$ cat config.mk
export PLATFORM = ihp-sg13g2
export DESIGN_NAME = mips_exec_ctrl
export DESIGN_NICKNAME = d
export VERILOG_FILES = /design/src/rtl/mips_exec_ctrl.sv
export SDC_FILE = /design/constraint.sdc
export NUM_CORES = 1
export LEC_CHECK = 0
export BUFFER_PORTS_ARGS = -buffer_cell sg13g2_buf_4
export CAP_MARGIN = 20
export CORE_UTILIZATION = 55
export CTS_CLUSTER_DIAMETER = 200
export DETAILED_ROUTE_END_ITERATION = 8
export GPL_ROUTABILITY_DRIVEN = 0
export HOLD_SLACK_MARGIN = 0.02
export PLACE_DENSITY = 0.73
export SLEW_MARGIN = 30
export SYNTH_ARGS = -nofsm -noshare
export SYNTH_HDL_FRONTEND = slang
export SYNTH_SLANG_ARGS = --single-unit
$ cat constraint.sdc
create_clock -name clk -period 4.5 [get_ports clk]
set_input_delay 0.675 -clock clk [delete_from_list [all_inputs] [get_ports clk]]
set_output_delay 0.675 -clock clk [all_outputs]
set_load 0.005 [all_outputs]
$ cat src/rtl/mips_exec_ctrl.sv
`default_nettype none
// ============================================================================
// Module      : mips_exec_ctrl
// Description : Single-cycle MIPS main decoder, ALU control and ALU with every
//               output registered (exactly one clock of latency).
// Revision    : 1.0 - initial release
// ============================================================================
module mips_exec_ctrl (
  input  logic        clk,
  input  logic        reset,
  input  logic [5:0]  opcode,
  input  logic [5:0]  func,
  input  logic [4:0]  shamt,
  input  logic [15:0] imm16,
  input  logic [31:0] rs_data,
  input  logic [31:0] rt_data,
  output logic        reg_dst,
  output logic        branch,
  output logic        mem_read,
  output logic        mem_to_reg,
  output logic        mem_write,
  output logic        alu_src,
  output logic        reg_write,
  output logic        jump,
  output logic [2:0]  alu_op,
  output logic [3:0]  alu_ctrl,
  output logic [31:0] alu_result,
  output logic        zero
);

  localparam logic [5:0] c_OP_RTYPE = 6'b000000;
  localparam logic [5:0] c_OP_LW    = 6'b100011;
  localparam logic [5:0] c_OP_SW    = 6'b101011;
  localparam logic [5:0] c_OP_BEQ   = 6'b000100;
  localparam logic [5:0] c_OP_J     = 6'b000010;
  localparam logic [5:0] c_OP_ADDI  = 6'b001000;
  localparam logic [5:0] c_OP_ANDI  = 6'b001100;
  localparam logic [5:0] c_OP_ORI   = 6'b001101;
  localparam logic [5:0] c_OP_SLTI  = 6'b001010;
  localparam logic [5:0] c_OP_XORI  = 6'b001110;
  localparam logic [5:0] c_OP_LUI   = 6'b001111;

  localparam logic [3:0] c_ALU_AND  = 4'b0000;
  localparam logic [3:0] c_ALU_OR   = 4'b0001;
  localparam logic [3:0] c_ALU_ADD  = 4'b0010;
  localparam logic [3:0] c_ALU_XOR  = 4'b0011;
  localparam logic [3:0] c_ALU_LUI  = 4'b0100;
  localparam logic [3:0] c_ALU_SUB  = 4'b0110;
  localparam logic [3:0] c_ALU_SLT  = 4'b0111;
  localparam logic [3:0] c_ALU_SLTU = 4'b1000;
  localparam logic [3:0] c_ALU_SLL  = 4'b1001;
  localparam logic [3:0] c_ALU_SRL  = 4'b1010;
  localparam logic [3:0] c_ALU_SRA  = 4'b1011;
  localparam logic [3:0] c_ALU_NOR  = 4'b1100;
  localparam logic [3:0] c_ALU_BAD  = 4'b1111;

  // Control bundle order: reg_dst, alu_src, mem_to_reg, reg_write,
  //                       mem_read, mem_write, branch, jump
  logic [7:0]  w_ctl;
  logic [2:0]  w_alu_op;
  logic [3:0]  w_alu_ctrl;
  logic [31:0] w_imm_ext;
  logic [31:0] w_opb;
  logic [31:0] w_result;
  logic        w_zext;

  logic [7:0]  r_ctl;
  logic [2:0]  r_alu_op;
  logic [3:0]  r_alu_ctrl;
  logic [31:0] r_result;
  logic        r_zero;

  // Main decoder: opcode to control bundle and ALU class
  always_comb begin
    w_ctl    = 8'b0000_0000;
    w_alu_op = 3'b000;
    case (opcode)
      c_OP_RTYPE: begin w_ctl = 8'b1001_0000; w_alu_op = 3'b010; end
      c_OP_LW:    begin w_ctl = 8'b0111_1000; w_alu_op = 3'b000; end
      c_OP_SW:    begin w_ctl = 8'b0100_0100; w_alu_op = 3'b000; end
      c_OP_BEQ:   begin w_ctl = 8'b0000_0010; w_alu_op = 3'b001; end
      c_OP_J:     begin w_ctl = 8'b0000_0001; w_alu_op = 3'b000; end
      c_OP_ADDI:  begin w_ctl = 8'b0101_0000; w_alu_op = 3'b000; end
      c_OP_ANDI:  begin w_ctl = 8'b0101_0000; w_alu_op = 3'b011; end
      c_OP_ORI:   begin w_ctl = 8'b0101_0000; w_alu_op = 3'b100; end
      c_OP_SLTI:  begin w_ctl = 8'b0101_0000; w_alu_op = 3'b101; end
      c_OP_XORI:  begin w_ctl = 8'b0101_0000; w_alu_op = 3'b110; end
      c_OP_LUI:   begin w_ctl = 8'b0101_0000; w_alu_op = 3'b111; end
      default:    begin w_ctl = 8'b0000_0000; w_alu_op = 3'b000; end
    endcase
  end

  // ALU control: ALU class (and func for R-type) to ALU operation
  always_comb begin
    w_alu_ctrl = c_ALU_ADD;
    case (w_alu_op)
      3'b000: w_alu_ctrl = c_ALU_ADD;
      3'b001: w_alu_ctrl = c_ALU_SUB;
      3'b011: w_alu_ctrl = c_ALU_AND;
      3'b100: w_alu_ctrl = c_ALU_OR;
      3'b101: w_alu_ctrl = c_ALU_SLT;
      3'b110: w_alu_ctrl = c_ALU_XOR;
      3'b111: w_alu_ctrl = c_ALU_LUI;
      default: begin
        case (func)
          6'b100000, 6'b100001: w_alu_ctrl = c_ALU_ADD;
          6'b100010, 6'b100011: w_alu_ctrl = c_ALU_SUB;
          6'b100100:            w_alu_ctrl = c_ALU_AND;
          6'b100101:            w_alu_ctrl = c_ALU_OR;
          6'b100110:            w_alu_ctrl = c_ALU_XOR;
          6'b100111:            w_alu_ctrl = c_ALU_NOR;
          6'b101010:            w_alu_ctrl = c_ALU_SLT;
          6'b101011:            w_alu_ctrl = c_ALU_SLTU;
          6'b000000:            w_alu_ctrl = c_ALU_SLL;
          6'b000010:            w_alu_ctrl = c_ALU_SRL;
          6'b000011:            w_alu_ctrl = c_ALU_SRA;
          default:              w_alu_ctrl = c_ALU_BAD;
        endcase
      end
    endcase
  end

  // Logical immediates are zero-extended, everything else sign-extended
  assign w_zext    = (opcode == c_OP_ANDI) || (opcode == c_OP_ORI) || (opcode == c_OP_XORI);
  assign w_imm_ext = w_zext ? {16'h0000, imm16} : {{16{imm16[15]}}, imm16};
  assign w_opb     = w_ctl[6] ? w_imm_ext : rt_data;

  // ALU: unknown operation codes yield zero
  always_comb begin
    w_result = 32'h0000_0000;
    case (w_alu_ctrl)
      c_ALU_ADD:  w_result = rs_data + w_opb;
      c_ALU_SUB:  w_result = rs_data - w_opb;
      c_ALU_AND:  w_result = rs_data & w_opb;
      c_ALU_OR:   w_result = rs_data | w_opb;
      c_ALU_XOR:  w_result = rs_data ^ w_opb;
      c_ALU_NOR:  w_result = ~(rs_data | w_opb);
      c_ALU_SLT:  w_result = {31'd0, $signed(rs_data) < $signed(w_opb)};
      c_ALU_SLTU: w_result = {31'd0, rs_data < w_opb};
      c_ALU_LUI:  w_result = {w_opb[15:0], 16'h0000};
      c_ALU_SLL:  w_result = w_opb << shamt;
      c_ALU_SRL:  w_result = w_opb >> shamt;
      c_ALU_SRA:  w_result = $unsigned($signed(w_opb) >>> shamt);
      default:    w_result = 32'h0000_0000;
    endcase
  end

  // Output register stage; reset clears every output including zero
  always_ff @(posedge clk) begin
    if (reset) begin
      r_ctl      <= 8'b0000_0000;
      r_alu_op   <= 3'b000;
      r_alu_ctrl <= 4'b0000;
      r_result   <= 32'h0000_0000;
      r_zero     <= 1'b0;
    end else begin
      r_ctl      <= w_ctl;
      r_alu_op   <= w_alu_op;
      r_alu_ctrl <= w_alu_ctrl;
      r_result   <= w_result;
      r_zero     <= (w_result == 32'h0000_0000);
    end
  end

  assign reg_dst    = r_ctl[7];
  assign alu_src    = r_ctl[6];
  assign mem_to_reg = r_ctl[5];
  assign reg_write  = r_ctl[4];
  assign mem_read   = r_ctl[3];
  assign mem_write  = r_ctl[2];
  assign branch     = r_ctl[1];
  assign jump       = r_ctl[0];
  assign alu_op     = r_alu_op;
  assign alu_ctrl   = r_alu_ctrl;
  assign alu_result = r_result;
  assign zero       = r_zero;

endmodule
`default_nettype wire

After elaboration in Yosys (flattened, before gate mapping) --
Memory sizes are Yosys's and may differ from the RTL's. Index checks and enable logic that the tools add are counted.
Word-level totals: register bits 48, bits in read-only memories 256, input port bits 99, output and inout port bits 48, logic and storage cells 57, memories kept 1
Operators by class: $add $sub $neg 2, $lt $le $gt $ge 2, equality and inequality tests 27, shifts and indexed selects 3, mux-type cells 6, bitwise logic cells 4, reductions and logical operators 7
Memory list:
- (no name shown) | depth 64, bits a word 4, rd ports 1, clocked after Yosys merged registers in 0, write ports 0, RTL line 105 | case (func)
Operators with widths (number):
- $pmux W32 S12 | 1
- $lt A32 B32 Y1 | 2
- $mux W32 | 2
- $pmux W8 S6 | 1
- $eq A6 B4 Y1 const B | 6
- $add A32 B32 Y32 | 1
- $and A32 B32 Y32 | 1
- $logic_not A32 Y1 | 1
- $not A32 Y32 | 1
- $or A32 B32 Y32 | 1
- $shl A32 B5 Y32 | 1
- $shr A32 B5 Y32 | 1
- $sshr A32 B5 Y32 | 1
- $sub A32 B32 Y32 | 1
- $xor A32 B32 Y32 | 1
- $pmux W4 S7 | 1
- $pmux W3 S7 | 1
- $eq A4 B4 Y1 const B | 5
- $eq A3 B3 Y1 const B | 4
- $eq A4 B3 Y1 const B | 3
- $eq A6 B6 Y1 const B | 2
- $eq A4 B2 Y1 const B | 2
- $eq A6 B2 Y1 const B | 1
- $eq A6 B3 Y1 const B | 1
- other kinds (8) | 9

Longest topological paths before layout --
Gate-level depths: netlist of run 1.
depth after elaboration 9, gate-level depth with buffers 30, depth with buffers taken out 17

Worst setup path after synthesis of run 1 --
No wires, ideal clock.
kind input -> register, start in opcode[0], end reg r_zero, in the netlist zero, setup time 0.136 ns, arrival 3.676 ns, data required time 4.364 ns, setup slack 0.688 ns, stages 27, path buffers 10, path through buf_16 > and2_2 > buf_8 > a22oi_1 > buf_4 > buf_16 > o21ai_1 > and4_1 > buf_1 > o21ai_1 > a221oi_1 > buf_4 > a221oi_1 > buf_2 > nor3_2 > buf_8 > o21ai_1 > buf_2 > a221oi_1 > buf_4 > o21ai_1 > a221oi_1 > mux2_1 > or4_1 > nor4_2 > nand4_1 > nor4_2
On the way: longest elaborated chain between the ends 9
RTL lines:
- from (decl) | RTL line 11 | input logic [5:0] opcode,
- branches (longest 7 deep; another with $sub A32 B32 Y32)
- $pmux W32 S12 (*) | RTL line 131 | case (w_alu_ctrl)
- $logic_not A32 Y1 (*) | RTL line 161 | r_zero <= (w_result == 32'h0000_0000);
- to (signal assigned) | RTL line 161
- to (decl) | RTL line 71 | logic r_zero;
Every way passes the cells marked *. A chain may end at the register's enable or synchronous reset.

Worst setup path in the final report of run 1 --
start in opcode[2], end reg r_zero, in the netlist zero
Same word-level chain as after synthesis.

==> run_results.csv, run 1 <==
group,metric,value,unit
floorplanning,core,44100,sq um
clock_tree,numClockSinks,47,
critical_path,crit_path_top_delay_cell,"a221oi_1",
sta,rsz0062_at_grt,"false",
floorplanning,tap_cells,0,
clock_tree,ctsHoldBuffers,0,
placed_design,portBuffers,146,
sta,final_hold_viol_count,0,
layout,n_antenna_cell,0,
layout,final_common_cell,"buf_1",
sta,min_period,4.30,ns
critical_path,max_stage_delay,0.34,ns
yosys,ys_seq_area_share,9.26,%
pwr,p_sw_share,39.6,%
global_route,grtUsageTotal,16.7,%
yosys,synth_seq_cells,47,
floorplanning,start_util,56.4,%
pwr,cellPowerDensity,77.7,nW/um^2
pwr,power_leakage,1180,nW
detailed_routing,via_per_inst,7.65,
critical_path,worst-path-buf-inv,5,
clock_tree,cts_root_buffer,"buf_8",
clock_tree,clk_path_buf_depth,2,
clock_tree,h-tree-depth,3,
detailed_routing,antenna_left,0,
yosys,ys_types,42,
critical_path,worst_ep_arrival_time,4.33,ns
sta,worst_pin_slew,0.821,ns
detailed_routing,post_drt_wl_per_cell,34.2,um
outcome,status,"finished, final reports clean",
floorplanning,dieArea,61300,sq um
detailed_routing,vias,18100,
critical_path,cp-end-kind,"flip-flop",
layout,area_growth,8.31,%
sta,max_freq,233,MHz
yosys,synth_warnings,1,
critical_path,cp.required,4.53,ns
critical_path,crit_path_start_kind,"primary input",
yosys,synth_cells,2193,
detailed_routing,drc,0,
floorplanning,io_pins,147,
critical_path,critical_path.cell_chain,"buf_4, nand2b_1, mux2_2, buf_4, buf_2, buf_8, a21oi_1, o21ai_1, nand2_1, or4_1, or2_1, a21o_2, and2_1, a221oi_1, buf_2, o21ai_1, and3_1, a221oi_1, nand2b_1, a21oi_1, or4_1, nor4_2",
global_route,grt_max_degree,9,
sta,period_share,95.5,%
global_route,grt_pass1_wl,119000,um
critical_path,worstSetupPathType,"in -> reg",
yosys,synth_ff_type,"dfrbpq_1",
layout,layout.cells.non_filler,2361,
global_route,antenna_found_initial,0,
detailed_routing,dr.pass1.iters,5,
detailed_routing,drtIter0Drc,2098,
critical_path,cpLargestDelayFamily,"simple AND/OR/NAND/NOR gates",
pwr,clkPwrFrac,11.5,%
pwr,finalPower,0.00209,W
detailed_routing,routed_wl,80800,um
pwr,power_frac_comb,58.7,%
clock_tree,cts_tree,"built",
pwr,ir_drop,1.57,mV
pwr,power.switching,0.000830,W
placed_design,dp_hpwl,68500,um
yosys,avgSynthCellArea,11.3,sq um
sta,fanout_violations,0,
floorplanning,fp.dieH,248,um
yosys,syn_area,24900,sq um
sta,slew_headroom,67.2,%
sta,finalSetupViolCount,0,
clock_tree,cts_made_buffers,9,
floorplanning,dieWidth,248,um
placed_design,place_inst,2338,
pwr,p_int,0.00126,W
clock_tree,clk_pin_slew_worst_paths,0.03,ns
layout,utilization,61.1,%
worst_hold_path,hold_path.class,"in -> reg",
pwr,seqPwrFrac,29.8,%
global_route,grt-ovfl-total,0,
global_route,grt_pass1_vias,16600,
layout,fin_nets,2461,
layout,layout-drive-gt1-share,9.32,%
floorplanning,fp-row-count,55,
layout,layout_common_cells,"278 x buf_1, 234 x nor2_1, 222 x o21ai_1",
flow_run,maxCapViolations,0,
critical_path,cp_max_fo,8,
sta,maxSlewViolCount,0,
[Yosys cell counts, types with 18 or more instances]
master | instances | area [sq um]
mux2_1 | 95 | 1720
nand3_1 | 109 | 989
dfrbpq_1 | 47 | 2300
nor2b_1 | 19 | 172
buf_1 | 259 | 1880
inv_1 | 55 | 299
and4_1 | 18 | 261
nor4_1 | 42 | 457
nor2_1 | 234 | 1700
nand4_1 | 31 | 337
a221oi_1 | 70 | 1020
or2_1 | 20 | 181
xnor2_1 | 28 | 406
nor3_1 | 61 | 553
and3_1 | 19 | 241
or4_1 | 22 | 319
and2_1 | 66 | 599
a22oi_1 | 73 | 792
nand2_1 | 188 | 1360
nand2b_1 | 42 | 381
buf_2 | 57 | 517
o21ai_1 | 222 | 2010
nand3b_1 | 18 | 229
a21oi_1 | 216 | 1960
a21o_1 | 42 | 533
mux4_1 | 60 | 2290
[repair_timing]
action / 4_1_cts / 5_1_grt
endpoints found under the setup margin: 0 / 4
setup buffers: 0 / 14
gates resized for setup: 0 / 6
[routing by layer]
layer / global-route usage (%) / routed length, um
Metal5: 0.632 / 1320
Metal4: 2.25 / 9580
Metal3: 27.6 / 37600
Metal2: 37.3 / 32400
[flip-flops by register name (all words and copies together) (netlist names)]
name and count:
alu_result 32, r_ctl 7, alu_ctrl 4, alu_op 3
zero 1
[final timing paths]
check,startpoint,to,slack [ns],cells after the start
max,opcode[2],zero,0.20,22
min,opcode[4],r_ctl[7],0.71,2
[kinds of logic (layout without fill, tap and decap cells)]
group	count (synthesis)	in the layout	share of synthesized area, %
buf+inv	407	529	13.8
other cells	1	47	0.0292
mux	155	155	16.1
compound gates	627	627	25.6
flops	47	47	9.26
simple gates	923	923	33.2
xor+xnor	33	33	1.93
[through the flow]
stage | TNS (ns) | instance area [sq um] | setup slack (ns) | hold WS, ns
after floorplan | 0 | 25200 | 0.688 | 0.830
after global routing | 0 | 26900 | 0.0215 | 0.707
after global placement | 0 | 26600 | 0.0205 | 0.880
after CTS | 0 | 26800 | 0.131 | 0.697
after detailed placement | -0.0422 | 26600 | -0.0422 | 0.878
final | 0 | 26900 | 0.203 | 0.710
[power groups by stage]
| stage | Sequential [W] | Clock (W) | Combinational [W] |
|---|---|---|---|
| 5_1_grt | 0.000626 | 0.000259 | 0.00130 |
| 3_3_place_gp | 0.000628 | 0 | 0.00115 |
| 3_5_place_dp | 0.000628 | 0 | 0.00117 |
| 6_report | 0.000624 | 0.000241 | 0.00123 |
| 4_1_cts | 0.000624 | 0.000248 | 0.00117 |
| 2_1_floorplan | 0.000628 | 0 | 0.000830 |
[cell type report]
class,instances,area [sq um]
timing repair buffer,462,4610
fill,2662,17200
clock inverter,1,5.44
multi-input combinational,1738,19100
tie,47,341
inverter,57,318
sequential,47,2300
clock buffer,9,212
Power figures use the tool's default switching activity.
==> run 2: changes to the inputs <==
--- a/config.mk
+++ b/config.mk
@@ -7,6 +7,7 @@
 export LEC_CHECK = 0
 export BUFFER_PORTS_ARGS = -buffer_cell sg13g2_buf_4
 export CAP_MARGIN = 20
+export CORE_ASPECT_RATIO = 1.75
 export CORE_UTILIZATION = 55
 export CTS_CLUSTER_DIAMETER = 200
 export DETAILED_ROUTE_END_ITERATION = 8
==> run 2 against run 1 <==
Routed wire length increased by 5.0%. Cell area is 1.8% higher. Clock power rose by 81%. Clock-buffer cell count did not move. Critical path depth is 2 higher. Combinational power is essentially flat. Flip-flop and latch count did not move. Maximum frequency down 1.6%. Largest cell class unchanged. Highest routed layer unchanged.
==> run_results.csv, run 2 (synthesis gave the netlist of run 1 again) <==
group,metric,value,unit
floorplanning,tap_cells,0,
placed_design,dpl_worst_slack,-0.107,ns
detailed_routing,routed_wl,84900,um
layout,layout_common_cells,"304 x buf_1, 234 x nor2_1, 222 x o21ai_1",
sta,maxSlewViolCount,0,
detailed_routing,antenna_left,0,
clock_tree,h-tree-depth,3,
detailed_routing,highest_layer,"Metal5",
layout,largest_register_ff_count,32,
sta,final_hold_viol_count,0,
pwr,ir_drop,1.55,mV
layout,layout-drive-gt1-share,9.74,%
critical_path,cp_max_fo,8,
critical_path,critical_path.cell_chain,"buf_4, nand2b_1, a22oi_1, buf_8, buf_1, buf_8, buf_2, buf_1, o21ai_1, a21oi_1, a21o_1, mux4_1, mux2_1, a221oi_1, buf_1, nand4_1, or4_1, o21ai_1, buf_2, nand4_1, or4_1, nor4_2, nand4_1, nor4_2",
sta,worst_pin_slew,0.697,ns
clock_tree,clk_path_buf_depth,2,
critical_path,cp.required,4.54,ns
floorplanning,core,44800,sq um
detailed_routing,vias,18600,
floorplanning,io_pins,147,
sta,period_share,97.0,%
critical_path,cp-end-kind,"flip-flop",
detailed_routing,drc,0,
worst_hold_path,hold_path.class,"in -> reg",
pwr,power_leakage,1220,nW
global_route,antenna_found_initial,0,
floorplanning,dieWidth,196,um
detailed_routing,drt-metal2-wl,34100,um
clock_tree,clk_pin_slew_worst_paths,0.03,ns
layout,n_antenna_cell,0,
sta,min_period,4.37,ns
clock_tree,cts_tree,"built",
floorplanning,start_util,55.5,%
placed_design,place_inst,2369,
placed_design,dp_hpwl,73000,um
sta,max_freq,229,MHz
layout,final_common_cell,"buf_1",
detailed_routing,drtIter0Drc,2529,
layout,layout.cells.non_filler,2392,
layout,fin_nets,2492,
detailed_routing,post_drt_wl_per_cell,35.5,um
global_route,grt-ovfl-total,0,
sta,slew_headroom,72.2,%
floorplanning,fp.dieH,316,um
flow_run,maxCapViolations,0,
detailed_routing,dr.pass1.iters,6,
global_route,grt_pass1_vias,16400,
clock_tree,numClockSinks,47,
clock_tree,cts_root_buffer,"buf_16",
floorplanning,dieArea,61900,sq um
detailed_routing,wl_metal4,20400,um
layout,area_growth,10.2,%
outcome,status,"finished, final reports clean",
clock_tree,cts_made_buffers,9,
sta,layout_setup_ws,0.134,ns
critical_path,worst_ep_arrival_time,4.40,ns
critical_path,crit_path_top_delay_cell,"a221oi_1",
sta,fanout_violations,0,
detailed_routing,wl_metal3,29900,um
critical_path,worstSetupPathType,"in -> reg",
sta,finalSetupViolCount,0,
floorplanning,fp-row-count,74,
pwr,cellPowerDensity,84.3,nW/um^2
global_route,grtUsageTotal,17.8,%
detailed_routing,via_per_inst,7.78,
critical_path,max_stage_delay,0.36,ns
placed_design,portBuffers,146,
global_route,grt_pass1_wl,123000,um
critical_path,crit_path_start_kind,"primary input",
global_route,grt_max_degree,9,
[run 2: area by class of cell]
| type | count | area (sq um) |
|---|---|---|
| multi-input cells | 1738 | 19200 |
| fillers | 2610 | 17400 |
| repair buffers | 493 | 4820 |
| flip-flops and latches | 47 | 2300 |
| clock buffers | 9 | 408 |
| inverters | 57 | 318 |
| tie cells | 47 | 341 |
| clock inverters | 1 | 5.44 |
[run 2: timing repair]
item,4_1_cts,5_1_grt
gates resized for setup,0,12
hold buffers,0,0
endpoints found under the setup margin,0,4
setup buffers,0,13
[run 2: path summary, 6_finish.rpt]
path	slack [ns]	cells after the start	start	to
hold / removal	0.65	2	reset	r_ctl[4]
setup / recovery	0.13	24	opcode[2]	zero
[run 2: critical path: cells and delay by family]
family | cells | cell delay [ns]
multiplexers | 2 | 0.43
AND/OR/NAND/NOR | 8 | 1.34
AO/OA/AOI/OAI | 6 | 1.07
buffers and inverters | 8 | 0.90
[run 2: stage by stage]
stage	utilization [%]	power (W)	area [sq um]	hold slack, ns	setup TNS, ns
floorplan	-	0.00146	25200	0.830	0
global placement	59.7	0.00181	26800	0.839	-0.0470
detailed placement	59.7	0.00183	26800	0.836	-0.107
CTS	60.6	0.00227	27200	0.614	0
global route	61.1	0.00242	27400	0.634	-0.0467
finish	61.1	0.00231	27400	0.654	0
[run 2: report_power, final]
group / internal [W] / switching [W]
Sequential: 0.000616 / 0.00000750
Clock: 0.000291 / 0.000146
Combinational: 0.000511 / 0.000739
[run 2: per-layer routing]
metal | track usage, % | up-vias
Metal4 | 8.92 | 71
Metal1 | - | 8259
Metal3 | 21.4 | 1899
Metal2 | 45.0 | 8384
Metal5 | 0 | -
==> run 3: changes to the inputs <==
--- a/config.mk
+++ b/config.mk
@@ -6,7 +6,6 @@
 export NUM_CORES = 1
 export LEC_CHECK = 0
 export BUFFER_PORTS_ARGS = -buffer_cell sg13g2_buf_4
-export CAP_MARGIN = 20
 export CORE_ASPECT_RATIO = 1.75
 export CORE_UTILIZATION = 55
 export CTS_CLUSTER_DIAMETER = 200
@@ -14,6 +13,7 @@
 export GPL_ROUTABILITY_DRIVEN = 0
 export HOLD_SLACK_MARGIN = 0.02
 export PLACE_DENSITY = 0.73
+export RECOVER_POWER = 50
 export SLEW_MARGIN = 30
 export SYNTH_ARGS = -nofsm -noshare
 export SYNTH_HDL_FRONTEND = slang
==> run 3 against run 2 <==
Sequential share of layout area about the same. Clock power about the same. Routed wire length increased by 0.26%. Largest cell class unchanged. Global-route usage unchanged. Non-clock buffer count unchanged. First-iteration DRC count decreased by 1.2%. Final cell count unchanged. Die area unchanged. Critical endpoint unchanged.
==> run_results.csv, run 3 (synthesis gave the netlist of run 1 again) <==
group,metric,value,unit
outcome,status,"finished, final reports clean",
clock_tree,cts_root_buffer,"buf_16",
pwr,p_int,0.00141,W
global_route,antenna_found_initial,0,
clock_tree,clk_path_buf_depth,2,
layout,utilization,61.1,%
layout,layout-drive-gt1-share,7.78,%
sta,hold_slack,0.654,ns
critical_path,max_stage_delay,0.27,ns
clock_tree,clk_pin_slew_worst_paths,0.03,ns
pwr,cellPowerDensity,84.0,nW/um^2
sta,fanout_violations,0,
clock_tree,cts_made_buffers,9,
flow_run,maxCapViolations,0,
placed_design,portBuffers,146,
critical_path,cp.required,4.54,ns
global_route,top_usage_layer,"Metal2",
sta,layout_setup_ws,0.173,ns
sta,min_period,4.33,ns
global_route,grt_pass1_wl,123000,um
sta,maxSlewViolCount,0,
pwr,clkPwrFrac,19.0,%
sta,finalSetupViolCount,0,
global_route,grtUsageTotal,17.8,%
critical_path,worst_ep_arrival_time,4.36,ns
global_route,grt_max_degree,9,
global_route,grt_util_metal2,45.0,%
floorplanning,tap_cells,0,
sta,final_hold_viol_count,0,
worst_hold_path,hold_path.class,"in -> reg",
detailed_routing,drc,0,
pwr,seqPwrFrac,26.9,%
pwr,power_leakage,1210,nW
layout,n_antenna_cell,0,
global_route,grt-ovfl-total,0,
critical_path,crit_path_top_delay_cell,"or4_1",
global_route,grt_pass1_vias,16400,
layout,largest_register_ff_count,32,
floorplanning,dieArea,61900,sq um
detailed_routing,drtIter0Drc,2498,
sta,setup_tns,0,ns
clock_tree,h-tree-depth,3,
sta,worst_pin_slew,0.727,ns
sta,slew_headroom,71.0,%
detailed_routing,routed_wl,85100,um
floorplanning,io_pins,147,
critical_path,worst-path-buf-inv,8,
pwr,p_sw_share,38.7,%
critical_path,cp_max_fo,8,
pwr,power_frac_comb,54.0,%
sta,period_share,96.2,%
layout,final_common_cell,"buf_1",
global_route,grt_use_metal3,21.4,%
critical_path,path_common_cell,"buf_1",
placed_design,dp_hpwl,73000,um
floorplanning,fp.dieH,316,um
detailed_routing,antenna_left,0,
detailed_routing,via_per_inst,7.82,
clock_tree,cts_tree,"built",
critical_path,cp-end-kind,"flip-flop",
detailed_routing,vias,18700,
layout,area_growth,10.2,%
pwr,ir_drop,1.54,mV
global_route,grt_use_metal4,8.92,%
floorplanning,dieWidth,196,um
floorplanning,fp-row-count,74,
layout,fin_nets,2492,
placed_design,dpl_worst_slack,-0.107,ns
detailed_routing,dr.pass1.iters,5,
pwr,power.switching,0.000890,W
detailed_routing,post_drt_wl_per_cell,35.6,um
floorplanning,core,44800,sq um
critical_path,crit_path_start_kind,"primary input",
clock_tree,numClockSinks,47,
layout,fillers,2611,
floorplanning,start_util,55.5,%
sta,max_freq,231,MHz
layout,layout_common_cells,"305 x buf_1, 234 x nor2_1, 222 x o21ai_1",
critical_path,worstSetupPathType,"in -> reg",
critical_path,cpLargestDelayFamily,"simple AND/OR/NAND/NOR gates",
-- run 3: final timing paths --
path              endpoint  slack [ns]  startpoint  cells after the start
hold / removal    r_ctl[4]        0.65       reset                      2
setup / recovery      zero        0.17   opcode[2]                     25
-- run 3: power groups by stage --
| stage | logic (W) | registers (W) | clock network [W] |
|---|---|---|---|
| after floorplan | 0.000830 | 0.000628 | 0 |
| after global placement | 0.00118 | 0.000628 | 0 |
| after detailed placement | 0.00120 | 0.000628 | 0 |
| after CTS | 0.00120 | 0.000624 | 0.000446 |
| after global routing | 0.00132 | 0.000623 | 0.000463 |
| final | 0.00124 | 0.000620 | 0.000438 |
-- run 3: cell type report --
| type | instances | area (sq um) | share of cell area [%] |
|---|---|---|---|
| tie | 47 | 341 | 1.24 |
| sequential | 47 | 2300 | 8.40 |
| inverter | 57 | 318 | 1.16 |
| clock buffer | 9 | 408 | 1.49 |
| clock inverter | 1 | 5.44 | 0.0199 |
| multi-input combinational | 1738 | 19200 | 70.1 |
| timing repair buffer | 493 | 4820 | 17.6 |
-- run 3: per-stage QoR --
step                      std cells  instance area [sq um]  power [W]
after CTS                      2379                  27200    0.00227
after global routing           2392                  27400    0.00241
after global placement         2369                  26800    0.00181
final                          2392                  27400    0.00230
after floorplan                2239                  25200    0.00146
after detailed placement       2369                  26800    0.00183
-- run 3: per-layer routing --
| metal | vias up | wire, um |
|---|---|---|
| Metal5 | - | 298 |
| Metal4 | 98 | 20200 |
| Metal1 | 8259 | - |
| Metal2 | 8477 | 34400 |
| Metal3 | 1862 | 30200 |
-- run 3: what timing repair did --
action                                  4_1_cts  5_1_grt
endpoints found under the setup margin        0        4
hold buffers                                  0        0
endpoints found under the hold margin         0        0
setup buffers                                 0       13
gates resized for setup                       0       12
